### src/rtl/rt1_pkg.sv
// Shared types and helpers for the return-to-one serialiser.
package rt1_pkg;

  typedef enum logic [1:0] {
    IDLE      = 2'd0,
    DATA_HALF = 2'd1,
    RET_HALF  = 2'd2
  } state_t;

  localparam int HALF_CYC_MIN = 2;

  function automatic int cnt_w(input int n);
    return (n > 1) ? $clog2(n) : 1;
  endfunction

endpackage

### src/rtl/rt1_half_timer.sv
// Half-bit cycle counter; exposes its terminal count now and look-ahead flags
// for the next cycle so the encoder can register its outputs without added latency.
module rt1_half_timer
  import rt1_pkg::*;
#(
  parameter int HALF_CYC = 4
) (
  input  logic clk,
  input  logic rst_n,
  input  logic clr,
  output logic half_end,
  output logic half_end_nx,
  output logic mid_nx
);

  localparam int HC = (HALF_CYC < HALF_CYC_MIN) ? HALF_CYC_MIN : HALF_CYC;
  localparam int CW = cnt_w(HC);
  localparam logic [CW-1:0] LAST = CW'(HC - 1);
  localparam logic [CW-1:0] MID  = CW'(HC / 2);

  logic [CW-1:0] cnt;
  logic [CW-1:0] cnt_nx;

  always_comb begin
    cnt_nx = (clr || half_end) ? '0 : cnt + CW'(1);
  end

  assign half_end    = (cnt == LAST);
  assign half_end_nx = (cnt_nx == LAST);
  assign mid_nx      = (cnt_nx == MID);

  always_ff @(posedge clk or negedge rst_n) begin
    if (!rst_n) cnt <= '0;
    else        cnt <= cnt_nx;
  end

endmodule

### src/rtl/rt1_serial_encoder.sv
// RT1 serialiser: MSB-first, each bit = data level for one half-bit then forced 1.
// All line-side outputs are flops fed from next-state values.
module rt1_serial_encoder
  import rt1_pkg::*;
#(
  parameter int DATA_W   = 8,
  parameter int HALF_CYC = 4
) (
  input  logic              clk,
  input  logic              rst_n,
  input  logic [DATA_W-1:0] din,
  input  logic              din_valid,
  output logic              din_ready,
  output logic              sout,
  output logic              clkout,
  output logic              sample_stb,
  output logic              busy,
  output logic              done
);

  localparam int BW = cnt_w(DATA_W);
  localparam logic [BW-1:0] BIT_LAST = BW'(DATA_W - 1);

  state_t            state, state_nx;
  logic [DATA_W-1:0] shreg, shreg_nx;
  logic [BW-1:0]     bit_cnt, bit_nx;
  logic              half_end, half_end_nx, mid_nx;
  logic              last_cycle, xfer;
  logic              sout_nx, clkout_nx, stb_nx, busy_nx, done_nx;

  rt1_half_timer #(
    .HALF_CYC (HALF_CYC)
  ) u_timer (
    .clk         (clk),
    .rst_n       (rst_n),
    .clr         (state == IDLE),
    .half_end    (half_end),
    .half_end_nx (half_end_nx),
    .mid_nx      (mid_nx)
  );

  assign last_cycle = (state == RET_HALF) && half_end && (bit_cnt == BIT_LAST);
  assign din_ready  = rst_n && ((state == IDLE) || last_cycle);
  assign xfer       = din_valid && din_ready;

  always_ff @(posedge clk or negedge rst_n) begin
    if (!rst_n) begin
      state      <= IDLE;
      shreg      <= '0;
      bit_cnt    <= '0;
      sout       <= 1'b1;
      clkout     <= 1'b1;
      sample_stb <= 1'b0;
      busy       <= 1'b0;
      done       <= 1'b0;
    end else begin
      state      <= state_nx;
      shreg      <= shreg_nx;
      bit_cnt    <= bit_nx;
      sout       <= sout_nx;
      clkout     <= clkout_nx;
      sample_stb <= stb_nx;
      busy       <= busy_nx;
      done       <= done_nx;
    end
  end

  always_comb begin
    state_nx = state;
    shreg_nx = shreg;
    bit_nx   = bit_cnt;
    case (state)
      IDLE: begin
        if (xfer) begin
          state_nx = DATA_HALF;
          shreg_nx = din;
          bit_nx   = '0;
        end
      end
      DATA_HALF: begin
        if (half_end) state_nx = RET_HALF;
      end
      RET_HALF: begin
        if (half_end) begin
          if (bit_cnt == BIT_LAST) begin
            bit_nx = '0;
            if (xfer) begin
              // back-to-back word: no idle gap between frames
              state_nx = DATA_HALF;
              shreg_nx = din;
            end else begin
              state_nx = IDLE;
            end
          end else begin
            state_nx = DATA_HALF;
            shreg_nx = {shreg[DATA_W-2:0], 1'b0};
            bit_nx   = bit_cnt + BW'(1);
          end
        end
      end
      default: begin
        state_nx = IDLE;
        bit_nx   = '0;
      end
    endcase
  end

  always_comb begin
    sout_nx   = (state_nx == DATA_HALF) ? shreg_nx[DATA_W-1] : 1'b1;
    clkout_nx = (state_nx != DATA_HALF);
    stb_nx    = (state_nx == DATA_HALF) && mid_nx;
    busy_nx   = (state_nx != IDLE);
    done_nx   = (state_nx == RET_HALF) && half_end_nx && (bit_nx == BIT_LAST);
  end

endmodule

### config.mk
export PLATFORM = ihp-sg13g2
export DESIGN_NAME = rt1_serial_encoder
export DESIGN_NICKNAME = d
export VERILOG_FILES = /design/src/rtl/rt1_pkg.sv /design/src/rtl/rt1_half_timer.sv /design/src/rtl/rt1_serial_encoder.sv
export SDC_FILE = /design/constraint.sdc
export NUM_CORES = 1
export LEC_CHECK = 0
export BUFFER_PORTS_ARGS = -buffer_cell sg13g2_buf_4
export CORE_AREA = 22 22 85 88
export CTS_CLUSTER_SIZE = 5
export DETAILED_ROUTE_END_ITERATION = 8
export DIE_AREA = 0 0 107 110
export HOLD_SLACK_MARGIN = 0.05
export PLACE_DENSITY = 0.72
export SYNTH_ARGS = -nofsm -noshare
export SYNTH_HDL_FRONTEND = slang
export SYNTH_HIERARCHICAL = 1
export SYNTH_SLANG_ARGS = --single-unit
### constraint.sdc
create_clock -name clk -period 0.93 [get_ports clk]
set_input_delay 0.0465 -clock clk [delete_from_list [all_inputs] [get_ports clk]]
set_output_delay 0.0465 -clock clk [all_outputs]
set_load 0.05 [all_outputs]
# Word-level counts from Yosys, hierarchy flattened
# Cells that the tools add are included.
# totals
ff_bits	20
output_inout_bits	6
wordCells	52
inputBits	11
# classes
n_addsub	2
n_reduce_logical	13
mux	16
eq_ne	11
# op_table
op	n
$mux W8	3
$pmux W8 S2	1
$eq A2 B2 Y1 const B	5
$mux W2	5
$mux W3	3
$pmux W3 S3	1
$logic_and A1 B1 Y1	7
$eq A3 B3 Y1 const B	2
$pmux W2 S3	1
$eq A2 B1 Y1 const B	2
$reduce_bool A2 Y1	2
$add A3 B1 Y3 const B	1
$add A2 B1 Y2 const B	1
$logic_not A2 Y1	1
$logic_or A1 B1 Y1	2
$mux W1	2
$ne A2 B1 Y1 const B	1
$ne A2 B2 Y1 const B	1
$reduce_and A2 Y1	1

# Logic depth before layout (Yosys ltp)
# Gate-level depths: netlist of run 1.
# depth
depth_word	13
depth_mapped	6
mapped_depth_nobuf	5

# Hierarchy
# Netlist of run 1, hierarchy kept.
# by_module_without_submodules
mod	instances	area_each_um2	cells_per_inst	seq_area_each_um2
rt1_serial_encoder	1	1554.6	87	881.8
rt1_half_timer	1	163.3	9	98.0

# Worst setup path after synthesis of run 1
# Ideal clock, no wire load.
# synth_path
path_type	reg-to-reg
startpoint	register u_timer.cnt[0]
endpoint	register sout
required_ns	0.813
stages_incl_launch_ff	7
setup_time_ns	0.117
path_buffers	1
period_less_slack_ns	1.004
arrival_time_ns	0.886
setup_slack_ns	-0.074
path_cell_list	dfrbpq_1 and2_1 buf_8 nand4_1 a21oi_2 a22oi_1 and3_1
# synth_between
elab_chain_len	12
# synth_rtl
element	line_no	text
start: declaration	rt1_half_timer.sv:21	logic [CW-1:0] cnt;
start signal: assignment	rt1_half_timer.sv:34	else cnt <= cnt_nx;
$eq A2 B2 Y1 (*)	rt1_half_timer.sv:28	assign half_end = (cnt == LAST);
via half_end	rt1_serial_encoder.sv:27	logic half_end, half_end_nx, mid_nx;
$logic_and A1 B1 Y1 (2 in a row)	rt1_serial_encoder.sv:42	assign last_cycle = (state == RET_HALF) && half_end && (bit_cnt == BIT_LAST);
$logic_or A1 B1 Y1	rt1_serial_encoder.sv:43	assign din_ready = rst_n && ((state == IDLE) || last_cycle);
$logic_and A1 B1 Y1	rt1_serial_encoder.sv:43	
$logic_and A1 B1 Y1	rt1_serial_encoder.sv:44	assign xfer = din_valid && din_ready;
$mux W1	rt1_serial_encoder.sv:87	if (xfer) begin
$mux W2	rt1_serial_encoder.sv:85	if (bit_cnt == BIT_LAST) begin
$mux W2	rt1_serial_encoder.sv:84	if (half_end) begin
$pmux W2 S3	rt1_serial_encoder.sv:72	case (state)
$eq A2 B1 Y1	rt1_serial_encoder.sv:109	sout_nx = (state_nx == DATA_HALF) ? shreg_nx[DATA_W-1] : 1'b1;
$mux W1 (*)	rt1_serial_encoder.sv:109	
end signal: assignment	rt1_serial_encoder.sv:60	sout <= sout_nx;
end: declaration	rt1_serial_encoder.sv:14	output logic sout,
# Mark *: on every way through the listed nets, which the timed path passes. The rest lies on a longest branch. The select of a mux whose other input is x is not followed.
# A chain may end at the register's enable or synchronous reset.

# Worst setup path in the final report of run 1
# layout_path
startpoint	register u_timer.cnt[0]
endpoint	register shreg[5]
# layout_between
elab_chain_len	10
# layout_rtl
element	line_no	text
$eq A2 B2 Y1 (*)	rt1_half_timer.sv:28	
via half_end	rt1_serial_encoder.sv:27	
$logic_and A1 B1 Y1 (2 in a row)	rt1_serial_encoder.sv:42	
$logic_or A1 B1 Y1	rt1_serial_encoder.sv:43	
$logic_and A1 B1 Y1	rt1_serial_encoder.sv:43	
$logic_and A1 B1 Y1	rt1_serial_encoder.sv:44	
$mux W8 (3 in a row)	--	
$pmux W8 S2	--	
end signal: assignment	rt1_serial_encoder.sv:58	shreg <= shreg_nx;
end: declaration	rt1_serial_encoder.sv:25	logic [DATA_W-1:0] shreg, shreg_nx;
# Marks and branches as above.

==> summary.md, run 1 <==
| Metric | Value |
|---|---|
| Status | `complete, but fails checks` |
| Failing checks | `setup timing` |
| Largest net degree at the start of global routing | `9` |
| Hold WS | `65.6 ps` |
| GRT overflow | `0` |
| Design area | `2300 sq um` |
| RR Endpoint | `shreg[5]$_DFFE_PN0P_` |
| Slew headroom | `0.913` |
| IO buf count | `16` |
| Metal3 Usage GRT | `0.0522` |
| Vias in the first global route | `818` |
| Pwr/cell area | `1360 nW/um^2` |
| Core Region | `4040 sq um` |
| Skew-Pair Late Insertion Delay | `200 ps` |
| Worst setup path startpoint | `u_timer/cnt[0]$_DFF_PN0_` |
| Critical Path End Type | `flip-flop` |
| Die Y | `between 100 and 150 um` |
| DRT iter0 DRCs | `43` |
| Maximum fanout along the worst path | `5` |
| Post-DP HPWL | `between 2000 and 2500 um` |
| Io pins | `17` |
| Worst Setup Slack, final | `-48.6 ps` |
| Clock share of power | `0.104` |
| Sw Ratio | `0.271` |
| Post-Syn Instances | `96` |
| Worst-path cell chain | `and2_2 -> nand4_1 -> buf_1 -> a21oi_2 -> buf_2 -> a22oi_1 -> o21ai_1` |
| Sequential share of power | `0.552` |
| Slew @ Worst Pin | `218 ps` |
| CP Data Required Time | `1000 ps` |
| Reg2reg setup slack | `-50 ps` |
| Die X | `roughly 110 um` |
| Busiest grt layer | `Metal2` |
| Syn nets | `107` |
| Placed inst area | `2050 sq um` |
| CP peak stage delay | `~200 ps` |
| Synth Register Bits | `20` |
| Min-Delay Path Class | `input port to flip-flop` |
| WL final | `~3100 um` |
| Initial antenna violation count | `0` |
| Clk buf depth | `2` |
| Slew Limit Fails | `0` |
| Diodes inserted | `0` |
| Crit path kind | `flip-flop to flip-flop` |
| Fin nets | `161` |
| Startpoint Class | `flip-flop` |
| Routing usage on Metal4 | `0` |
| Vias | `a little over 800` |
| Final ANT Viol Nets | `0` |
| Remaining DRCs | `0` |
| Net switching power | `about 850 uW` |
| Initial Utilization | `0.425` |
| # setup viols final | `11` |
| Average cell area after synthesis | `approximately 18 sq um` |
| Place WS | `-40.3 ps` |
| Register area share after synthesis | `0.570` |
| Skew final | `approximately 5.5 ps` |
| Critical path's slowest cell | `dfrbpq_2` |
| Root buffer cell | `buf_2` |
| R2R Path Start | `u_timer/cnt[0]$_DFF_PN0_` |
| Area grow syn2layout | `34.0%` |
| Sink Count | `20` |
| RSZ-0062 raised after global routing | `true` |
| Clock transition at path regs | `roughly 60 ps` |
| Setup TNS | `-314 ps` |
| Pins over their fanout limit | `0` |
| Clock buffer count from CTS | `5` |
| Max-cap violation count | `0` |
| Crit path DAT | `between 1000 and 1500 ps` |
| Tap cells | `0` |
| Cell area after synthesis | `between 1500 and 2000 sq um` |
| GR Util Metal2 | `0.108` |
| Placer Congestion | `0.453` |
| Fin crit period | `approximately 980 ps` |
| Synth unique cells | `24` |
| Logic pwr share | `0.343` |
| CTS tree | `done` |
| Tcrit/Tclk final | `1.05` |
| First-pass GRT wire length | `about 4800 um` |
| Maximum level of the CTS H-tree | `2` |
| Fmax | `slightly above 1000 MHz` |
| Worst Hold Depth | `3` |
| Synth warn | `4` |
| Drt pass-1 iters | `4` |
| Multi-input logic area | `roughly 630 sq um` |
| Fraction of layout cells with a size suffix above 1 | `0.298` |
| Die area | `roughly 12,000 sq um` |
| Worst setup path end | `shreg[5]$_DFFE_PN0P_` |
| Register-to-Register Path Depth | `7` |
| All-Layer GR Usage | `0.0385` |
| Register area | `approximately 990 sq um` |
| VDD IR max | `slightly below 0.006 V` |
| Post-DR wirelength/cell | `20.6 um` |
| Final Power | `~3100 uW` |
| Fill cell count | `221` |
| Pint | `around 2300 uW` |
| FP Rows | `17` |
| Leakage | `0.123 uW` |
| Final hold viol count | `0` |
| Vias per cell | `between 5 and 6` |
==> worst max-delay path, delay by kind of cell, from the launching register on <==
| kind | cells | cell delay [ps] |
|---|---|---|
| and+or+nand+nor | 2 | 250 |
| AOI/OAI and AO/OA | 3 | 210 |
| buffers and inverters | 2 | 210 |
| DFF | 1 | 200 |
==> synthesized netlist by cell type, drive strengths merged <==
master / count / area (sq um)
nor2b: 2 / 18.1
and2: 3 / 27.2
buf: 4 / 70.8
nor3: 1 / 9.07
nand4: 1 / 10.9
nand2b: 5 / 45.4
a21oi: 5 / 50.8
xnor2: 4 / 58.1
dfrbpq: 20 / 980
nor2: 6 / 50.8
nand3: 2 / 18.1
or3: 1 / 14.5
nor4: 1 / 10.9
a22oi: 10 / 108
or2: 1 / 9.07
and3: 2 / 25.4
o21ai: 10 / 90.7
nand2: 4 / 29.0
nand3b: 2 / 25.4
inv: 12 / 65.3
==> through the flow <==
stage          cells  utilization
6_report         151        0.570
5_1_grt          151        0.570
4_1_cts          145        0.554
3_5_place_dp     128        0.508
3_3_place_gp     128        0.508
2_1_floorplan     96            -
==> logic make-up (layout without fill, tap and decap cells) <==
group	Yosys count	after routing	share of synthesized area
buffers and inverters	16	71	0.0792
AND/OR/NAND/NOR	31	31	0.171
AO/OA/AOI/OAI	25	25	0.146
flip-flops	20	20	0.570
XOR/XNOR	4	4	0.0338
==> how the worst min path moves through the flow <==
stage,startpoint,to,slack [ps]
finish,din[4],shreg[4]$_DFFE_PN0P_,70
global route,din[3],shreg[3]$_DFFE_PN0P_,60
CTS,din[4],shreg[4]$_DFFE_PN0P_,50
detailed placement,din[0],shreg[0]$_DFFE_PN0P_,230
global placement,din[0],shreg[0]$_DFFE_PN0P_,230
floorplan,rst_n,bit_cnt[0]$_DFF_PN0_,140
==> layer usage <==
metal	up-vias	routed length (um)	part of all wire
Metal5	-	0	0
Metal4	0	24	0.0077
Metal3	7	1180	0.38
Metal1	447	-	-
Metal2	367	1900	0.61
==> cell type report <==
| type | count | area share |
|---|---|---|
| sequential | 20 | 0.431 |
| multi-input combinational | 60 | 0.273 |
| timing repair buffer | 51 | 0.239 |
| clock buffer | 8 | 0.0292 |
| inverter | 12 | 0.0284 |
==> state kept, by name (all words and copies together), names as in the netlist <==
signal,count
bit_cnt,3
state,2
shreg,8
u_timer/cnt,2
busy,1
clkout,1
sample_stb,1
done,1
sout,1
==> power by group through the flow <==
stage	combinational [uW]	sequential (uW)	clock (uW)
2_1_floorplan	624	1790	0
3_3_place_gp	952	1740	0
3_5_place_dp	974	1750	0
4_1_cts	1040	1730	332
5_1_grt	1180	1760	366
6_report	1080	1730	327
==> cell usage in the layout (no fill, tap or decap), drive strengths merged <==
cell	instances
a21oi	5
a22oi	10
and2	3
and3	2
buf	56
dfrbpq	20
dlygate4sd3	3
inv	12
nand2	4
nand2b	5
nand3	2
nand3b	2
nand4	1
nor2	6
nor2b	2
nor3	1
nor4	1
o21ai	10
or2	1
or3	1
xnor2	4
==> timing repair <==
item / 4_1_cts / 5_1_grt
pin swaps: 10 / 13
hold buffers: 2 / 1
resized for setup: 8 / 5
setup buffers: 7 / 6
endpoints found under the setup margin: 12 / 14
hold endpoints to repair: 3 / 1
No activity file was read; power rests on OpenSTA's default activity.
==> inputs of run 2 (changes only) <==
--- a/config.mk
+++ b/config.mk
@@ -12,6 +12,7 @@
 export DIE_AREA = 0 0 107 110
 export HOLD_SLACK_MARGIN = 0.05
 export PLACE_DENSITY = 0.72
+export REMOVE_ABC_BUFFERS = 1
 export SYNTH_ARGS = -nofsm -noshare
 export SYNTH_HDL_FRONTEND = slang
 export SYNTH_HIERARCHICAL = 1
==> summary.md, run 2 (synthesis results as in run 1) <==
| Metric | Value |
|---|---|
| Io pins | `17` |
| Tap cells | `0` |
| RSZ-0062 raised after global routing | `true` |
| Commonest non-fill, non-tap cells in the layout | `buf_1, dfrbpq_1, buf_4, inv_1` |
| DRT iter0 DRCs | `42` |
| Crit path DAT | `1060 ps` |
| Tcrit/Tclk final | `1.08` |
| Worst Hold Depth | `3` |
| Reg2reg setup slack | `-70 ps` |
| Maximum fanout along the worst path | `4` |
| Skew-Pair Late Insertion Delay | `~190 ps` |
| Skew final | `approximately 7.9 ps` |
| Startpoint Class | `flip-flop` |
| Final hold viol count | `0` |
| CP Data Required Time | `990 ps` |
| Commonest non-fill, non-tap cell in the layout | `buf_1` |
| Final Power | `3050 uW` |
| Post-DP HPWL | `between 2000 and 2500 um` |
| Die X | `~110 um` |
| Hold WS | `roughly 84 ps` |
| FP Rows | `17` |
| R2R Path Start | `u_timer/cnt[1]$_DFF_PN0_` |
| Maximum level of the CTS H-tree | `2` |
| Failing checks | `setup timing` |
| Worst setup path startpoint | `u_timer/cnt[1]$_DFF_PN0_` |
| All-Layer GR Usage | `0.0398` |
| Largest net degree at the start of global routing | `9` |
| Initial Utilization | `0.425` |
| Slew Limit Fails | `0` |
| Placer Congestion | `0.457` |
| Critical Path End Type | `flip-flop` |
| Fin crit period | `about 1000 ps` |
| Fill cell count | `~220` |
| Diodes inserted | `0` |
| Core Region | `roughly 4000 sq um` |
| Max-cap violation count | `0` |
| RR Endpoint | `shreg[5]$_DFFE_PN0P_` |
| Clock transition at path regs | `~60 ps` |
| Pins over their fanout limit | `0` |
| CTS tree | `done` |
| Area grow syn2layout | `29.8%` |
| # setup viols final | `11` |
| Vias | `about 800` |
| Vias per cell | `around 5.5` |
| Pwr/cell area | `1370 nW/um^2` |
| Final Non-Filler Cells | `between 100 and 150` |
| Worst setup path end | `shreg[5]$_DFFE_PN0P_` |
| Register-to-Register Path Depth | `7` |
| Clock buffer count from CTS | `5` |
| Worst Setup Slack, final | `-74.4 ps` |
| Status | `complete, but fails checks` |
| Die area | `roughly 12,000 sq um` |
| Register area | `982 sq um` |
| Slew @ Worst Pin | `between 200 and 250 ps` |
| Multi-input logic area | `a little over 600 sq um` |
| Post-DR wirelength/cell | `21.3 um` |
| Max reg flops | `8` |
| Vias in the first global route | `approximately 770` |
| GRT overflow | `0` |
| Leakage | `approximately 0.13 uW` |
| Slew headroom | `0.906` |
| Min-Delay Path Class | `input port to flip-flop` |
| Drt pass-1 iters | `4` |
| Fmax | `roughly 1000 MHz` |
| Clk buf depth | `2` |
| Remaining DRCs | `0` |
| WL final | `3070 um` |
| Final ANT Viol Nets | `0` |
| Placed insts | `132` |
| Fin nets | `157` |
| Root buffer cell | `buf_2` |
| Crit path kind | `flip-flop to flip-flop` |
| IO buf count | `16` |
| First-pass GRT wire length | `around 5000 um` |
| Fraction of layout cells with a size suffix above 1 | `0.250` |
| Die Y | `roughly 110 um` |
| Initial antenna violation count | `0` |
| Largest regs | `shreg: 8 flops, bit_cnt: 3 flops` |
| VDD IR max | `around 0.0085 V` |
| Largest reg by FF count | `shreg` |
| Sink Count | `20` |
==> run 2: per-layer routing <==
metal | track usage | part of all wire | vias to the layer above | wire length (um)
Metal4 | 0 | 0.035 | 0 | 108
Metal3 | 0.0551 | 0.38 | 16 | 1150
Metal5 | 0 | 0 | - | 0
Metal2 | 0.110 | 0.59 | 342 | 1810
Metal1 | - | - | 438 | -
==> run 2: worst min-delay path by stage <==
stage	from	end	slack, ps
floorplan	rst_n	bit_cnt[0]$_DFF_PN0_	140
global placement	din[0]	shreg[0]$_DFFE_PN0P_	220
detailed placement	din[0]	shreg[0]$_DFFE_PN0P_	230
CTS	din[6]	shreg[6]$_DFFE_PN0P_	50
global route	din[5]	shreg[5]$_DFFE_PN0P_	70
finish	din[4]	shreg[4]$_DFFE_PN0P_	80
==> run 2: repair_timing <==
item | in CTS | in global routing
hold buffers | 2 | 1
setup buffers | 3 | 2
endpoints found under the hold margin | 2 | 1
gates resized for setup | 6 | 5
pin swaps | 13 | 7
endpoints found under the setup margin | 10 | 14
==> run 2: cell type report <==
class / count / share of cell area
Sequential cell: 20 / 0.440
Multi-Input combinational cell: 60 / 0.277
Timing Repair Buffer: 47 / 0.233
Inverter: 12 / 0.0293
Clock buffer: 5 / 0.0203
==> run 2: power by group <==
part | switching [uW] | internal (uW)
combinational | 545 | 498
sequential | 109 | 1620
clock | 172 | 107
total | 826 | 2220
==> run 2: per-stage QoR <==
stage	util	cell area (sq um)	setup slack [ps]	TNS, ps
after global routing	0.552	2230	-152	-1610
after detailed placement	0.509	2060	-77.5	-267
after CTS	0.543	2190	-58.2	-454
after global placement	0.509	2060	10.5	0
after floorplan	-	1650	-98.9	-467
final	0.552	2230	-74.4	-606
==> run 2: worst max-delay path, stage by stage (launching register included) <==
cell and delay (ps):
dfrbpq_1 200, and2_2 140, nand4_1 110, buf_1 100, a21oi_2 80, buf_2 110
a22oi_1 70, o21ai_1 50
==> inputs of run 3 (changes only) <==
--- a/config.mk
+++ b/config.mk
@@ -13,6 +13,7 @@
 export HOLD_SLACK_MARGIN = 0.05
 export PLACE_DENSITY = 0.72
 export REMOVE_ABC_BUFFERS = 1
+export SKIP_LAST_GASP = 1
 export SYNTH_ARGS = -nofsm -noshare
 export SYNTH_HDL_FRONTEND = slang
 export SYNTH_HIERARCHICAL = 1
==> summary.md, run 3 (synthesis results as in run 1) <==
| Metric | Value |
|---|---|
| Root buffer cell | `buf_2` |
| First-pass GRT wire length | `between 4000 and 5000 um` |
| Sw Ratio | `0.269` |
| Max reg flops | `8` |
| Clock transition at path regs | `about 60 ps` |
| Die X | `around 110 um` |
| Core Region | `about 4000 sq um` |
| Crit path kind | `flip-flop to flip-flop` |
| Fill cell count | `approximately 220` |
| Wl on Metal2 | `1830 um` |
| Final Power | `about 3000 uW` |
| Leakage | `0.130 uW` |
| Vias per cell | `~5.5` |
| Io pins | `17` |
| Placed inst area | `a little over 2000 sq um` |
| Setup TNS | `-572 ps` |
| Slew headroom | `0.907` |
| CTS tree | `done` |
| IO buf count | `16` |
| Startpoint Class | `flip-flop` |
| Vias | `between 700 and 800` |
| VDD IR max | `between 0.008 and 0.009 V` |
| Logic pwr share | `0.340` |
| Initial antenna violation count | `0` |
| Remaining DRCs | `0` |
| Tcrit/Tclk final | `1.08` |
| Area grow syn2layout | `29.4%` |
| Largest net degree at the start of global routing | `9` |
| Largest regs | `shreg: 8 flops, bit_cnt: 3 flops` |
| Max-cap violation count | `0` |
| Slew @ Worst Pin | `approximately 230 ps` |
| Placer Congestion | `between 0.4 and 0.5` |
| Largest reg by FF count | `shreg` |
| CP Data Required Time | `about 990 ps` |
| Fmax | `around 1000 MHz` |
| Diodes inserted | `0` |
| Worst-path cell chain | `and2_2 -> nand4_1 -> buf_1 -> a21oi_2 -> buf_2 -> a22oi_1 -> o21ai_1` |
| Fin crit period | `about 1000 ps` |
| Slew Limit Fails | `0` |
| Die area | `about 12,000 sq um` |
| Maximum fanout along the worst path | `4` |
| Pins over their fanout limit | `0` |
| Design area | `2220 sq um` |
| Critical path's slowest cell | `dfrbpq_1` |
| Initial Utilization | `0.425` |
| Clock share of power | `0.091` |
| Crit path DAT | `around 1100 ps` |
| Commonest non-fill, non-tap cells in the layout | `buf_1, dfrbpq_1, buf_4, inv_1` |
| Skew-Pair Late Insertion Delay | `about 190 ps` |
| Critical Path End Type | `flip-flop` |
| Sequential share of power | `0.568` |
| Fraction of layout cells with a size suffix above 1 | `0.236` |
| Fin nets | `around 160` |
| Hold WS | `85.5 ps` |
| RSZ-0062 raised after global routing | `true` |
| All-Layer GR Usage | `0.0398` |
| Net switching power | `between 800 and 900 uW` |
| FP Rows | `17` |
| Post-DP HPWL | `about 2400 um` |
| Maximum level of the CTS H-tree | `2` |
| WL final | `roughly 3100 um` |
| Final hold viol count | `0` |
| Min-Delay Path Class | `input port to flip-flop` |
| Vias in the first global route | `775` |
| Status | `complete, but fails checks` |
| Critical path's top delay family | `simple AND/OR/NAND/NOR gates` |
| Skew final | `between 7 and 8 ps` |
| Drt pass-1 iters | `4` |
| Tap cells | `0` |
| Worst Setup Slack, final | `-72.7 ps` |
| Clock buffer count from CTS | `5` |
| Die Y | `approximately 110 um` |
| Post-DR wirelength/cell | `around 21 um` |
| Final ANT Viol Nets | `0` |
| DRT iter0 DRCs | `52` |
| Pint | `approximately 2200 uW` |
| GRT overflow | `0` |
| Routed Metal4 length | `86 um` |
| Pwr/cell area | `~1400 nW/um^2` |
| Clk buf depth | `2` |
| WL Metal3 | `between 1000 and 1500 um` |
| Place WS | `-77.5 ps` |
| CP peak stage delay | `about 200 ps` |
| Failing checks | `setup timing` |
| # setup viols final | `11` |
| Crit path buffers/inverters | `2` |
| Commonest non-fill, non-tap cell in the layout | `buf_1` |
| Sink Count | `20` |
run 3: cell count changes in the layout (fill, tap and decap cells not counted):
| cell | delta |
|---|---|
| a21oi_1 | +1 |
| dfrbpq_2 | -1 |
| dfrbpq_1 | +1 |
| a21oi_2 | -1 |
run 3: metal layers:
layer / part of all wire / track usage / vias to the layer above
Metal3: 0.37 / 0.0551 / 17
Metal5: 0 / 0 / -
Metal4: 0.028 / 0 / 0
Metal2: 0.60 / 0.110 / 340
Metal1: - / - / 438
run 3: layout make-up:
cell class	instances	area (sq um)	share of cell area
Inverter	12	65.3	0.0294
Timing Repair Buffer	47	519	0.233
Clock buffer	5	45.4	0.0204
Multi-Input combinational cell	60	613	0.276
Sequential cell	20	980	0.441
run 3: stage by stage:
step / std cells / utilization
finish: 144 / 0.550
detailed placement: 132 / 0.509
global placement: 132 / 0.509
global route: 144 / 0.550
floorplan: 92 / -
CTS: 142 / 0.543
run 3: power groups by stage:
stage | Clock, uW | Combinational (uW) | Sequential [uW]
3_3_place_gp | 0 | 943 | 1740
4_1_cts | 294 | 1030 | 1730
2_1_floorplan | 0 | 503 | 1810
6_report | 278 | 1040 | 1730
5_1_grt | 317 | 1140 | 1750
3_5_place_dp | 0 | 971 | 1740
run 3: final timing paths:
path	end	depth (start not counted)	start	slack, ps
hold reg to reg	shreg[7]$_DFF_PN0_	2	shreg[7]$_DFF_PN0_	310
min in group asynchronous	shreg[6]$_DFFE_PN0P_	2	rst_n	250
hold / removal	shreg[4]$_DFFE_PN0P_	3	din[4]	90
setup reg to reg	shreg[5]$_DFFE_PN0P_	7	u_timer/cnt[1]$_DFF_PN0_	-70
setup / recovery	shreg[5]$_DFFE_PN0P_	7	u_timer/cnt[1]$_DFF_PN0_	-70
max in group asynchronous	shreg[0]$_DFFE_PN0P_	3	rst_n	350
run 3: repair_timing:
action                     CTS  global route
gates resized for setup      6             3
hold endpoints to repair     2             1
setup endpoints to repair   10            14
hold buffers                 2             1
pin swaps                   11             9
gates cloned                 0             0
setup buffers                3             2
run 3: worst register-to-register path, stage delays in order (launching register included):
cell      delay [ps]
dfrbpq_1         200
and2_2           140
nand4_1          110
buf_1            100
a21oi_2           80
buf_2            110
a22oi_1           70
o21ai_1           50
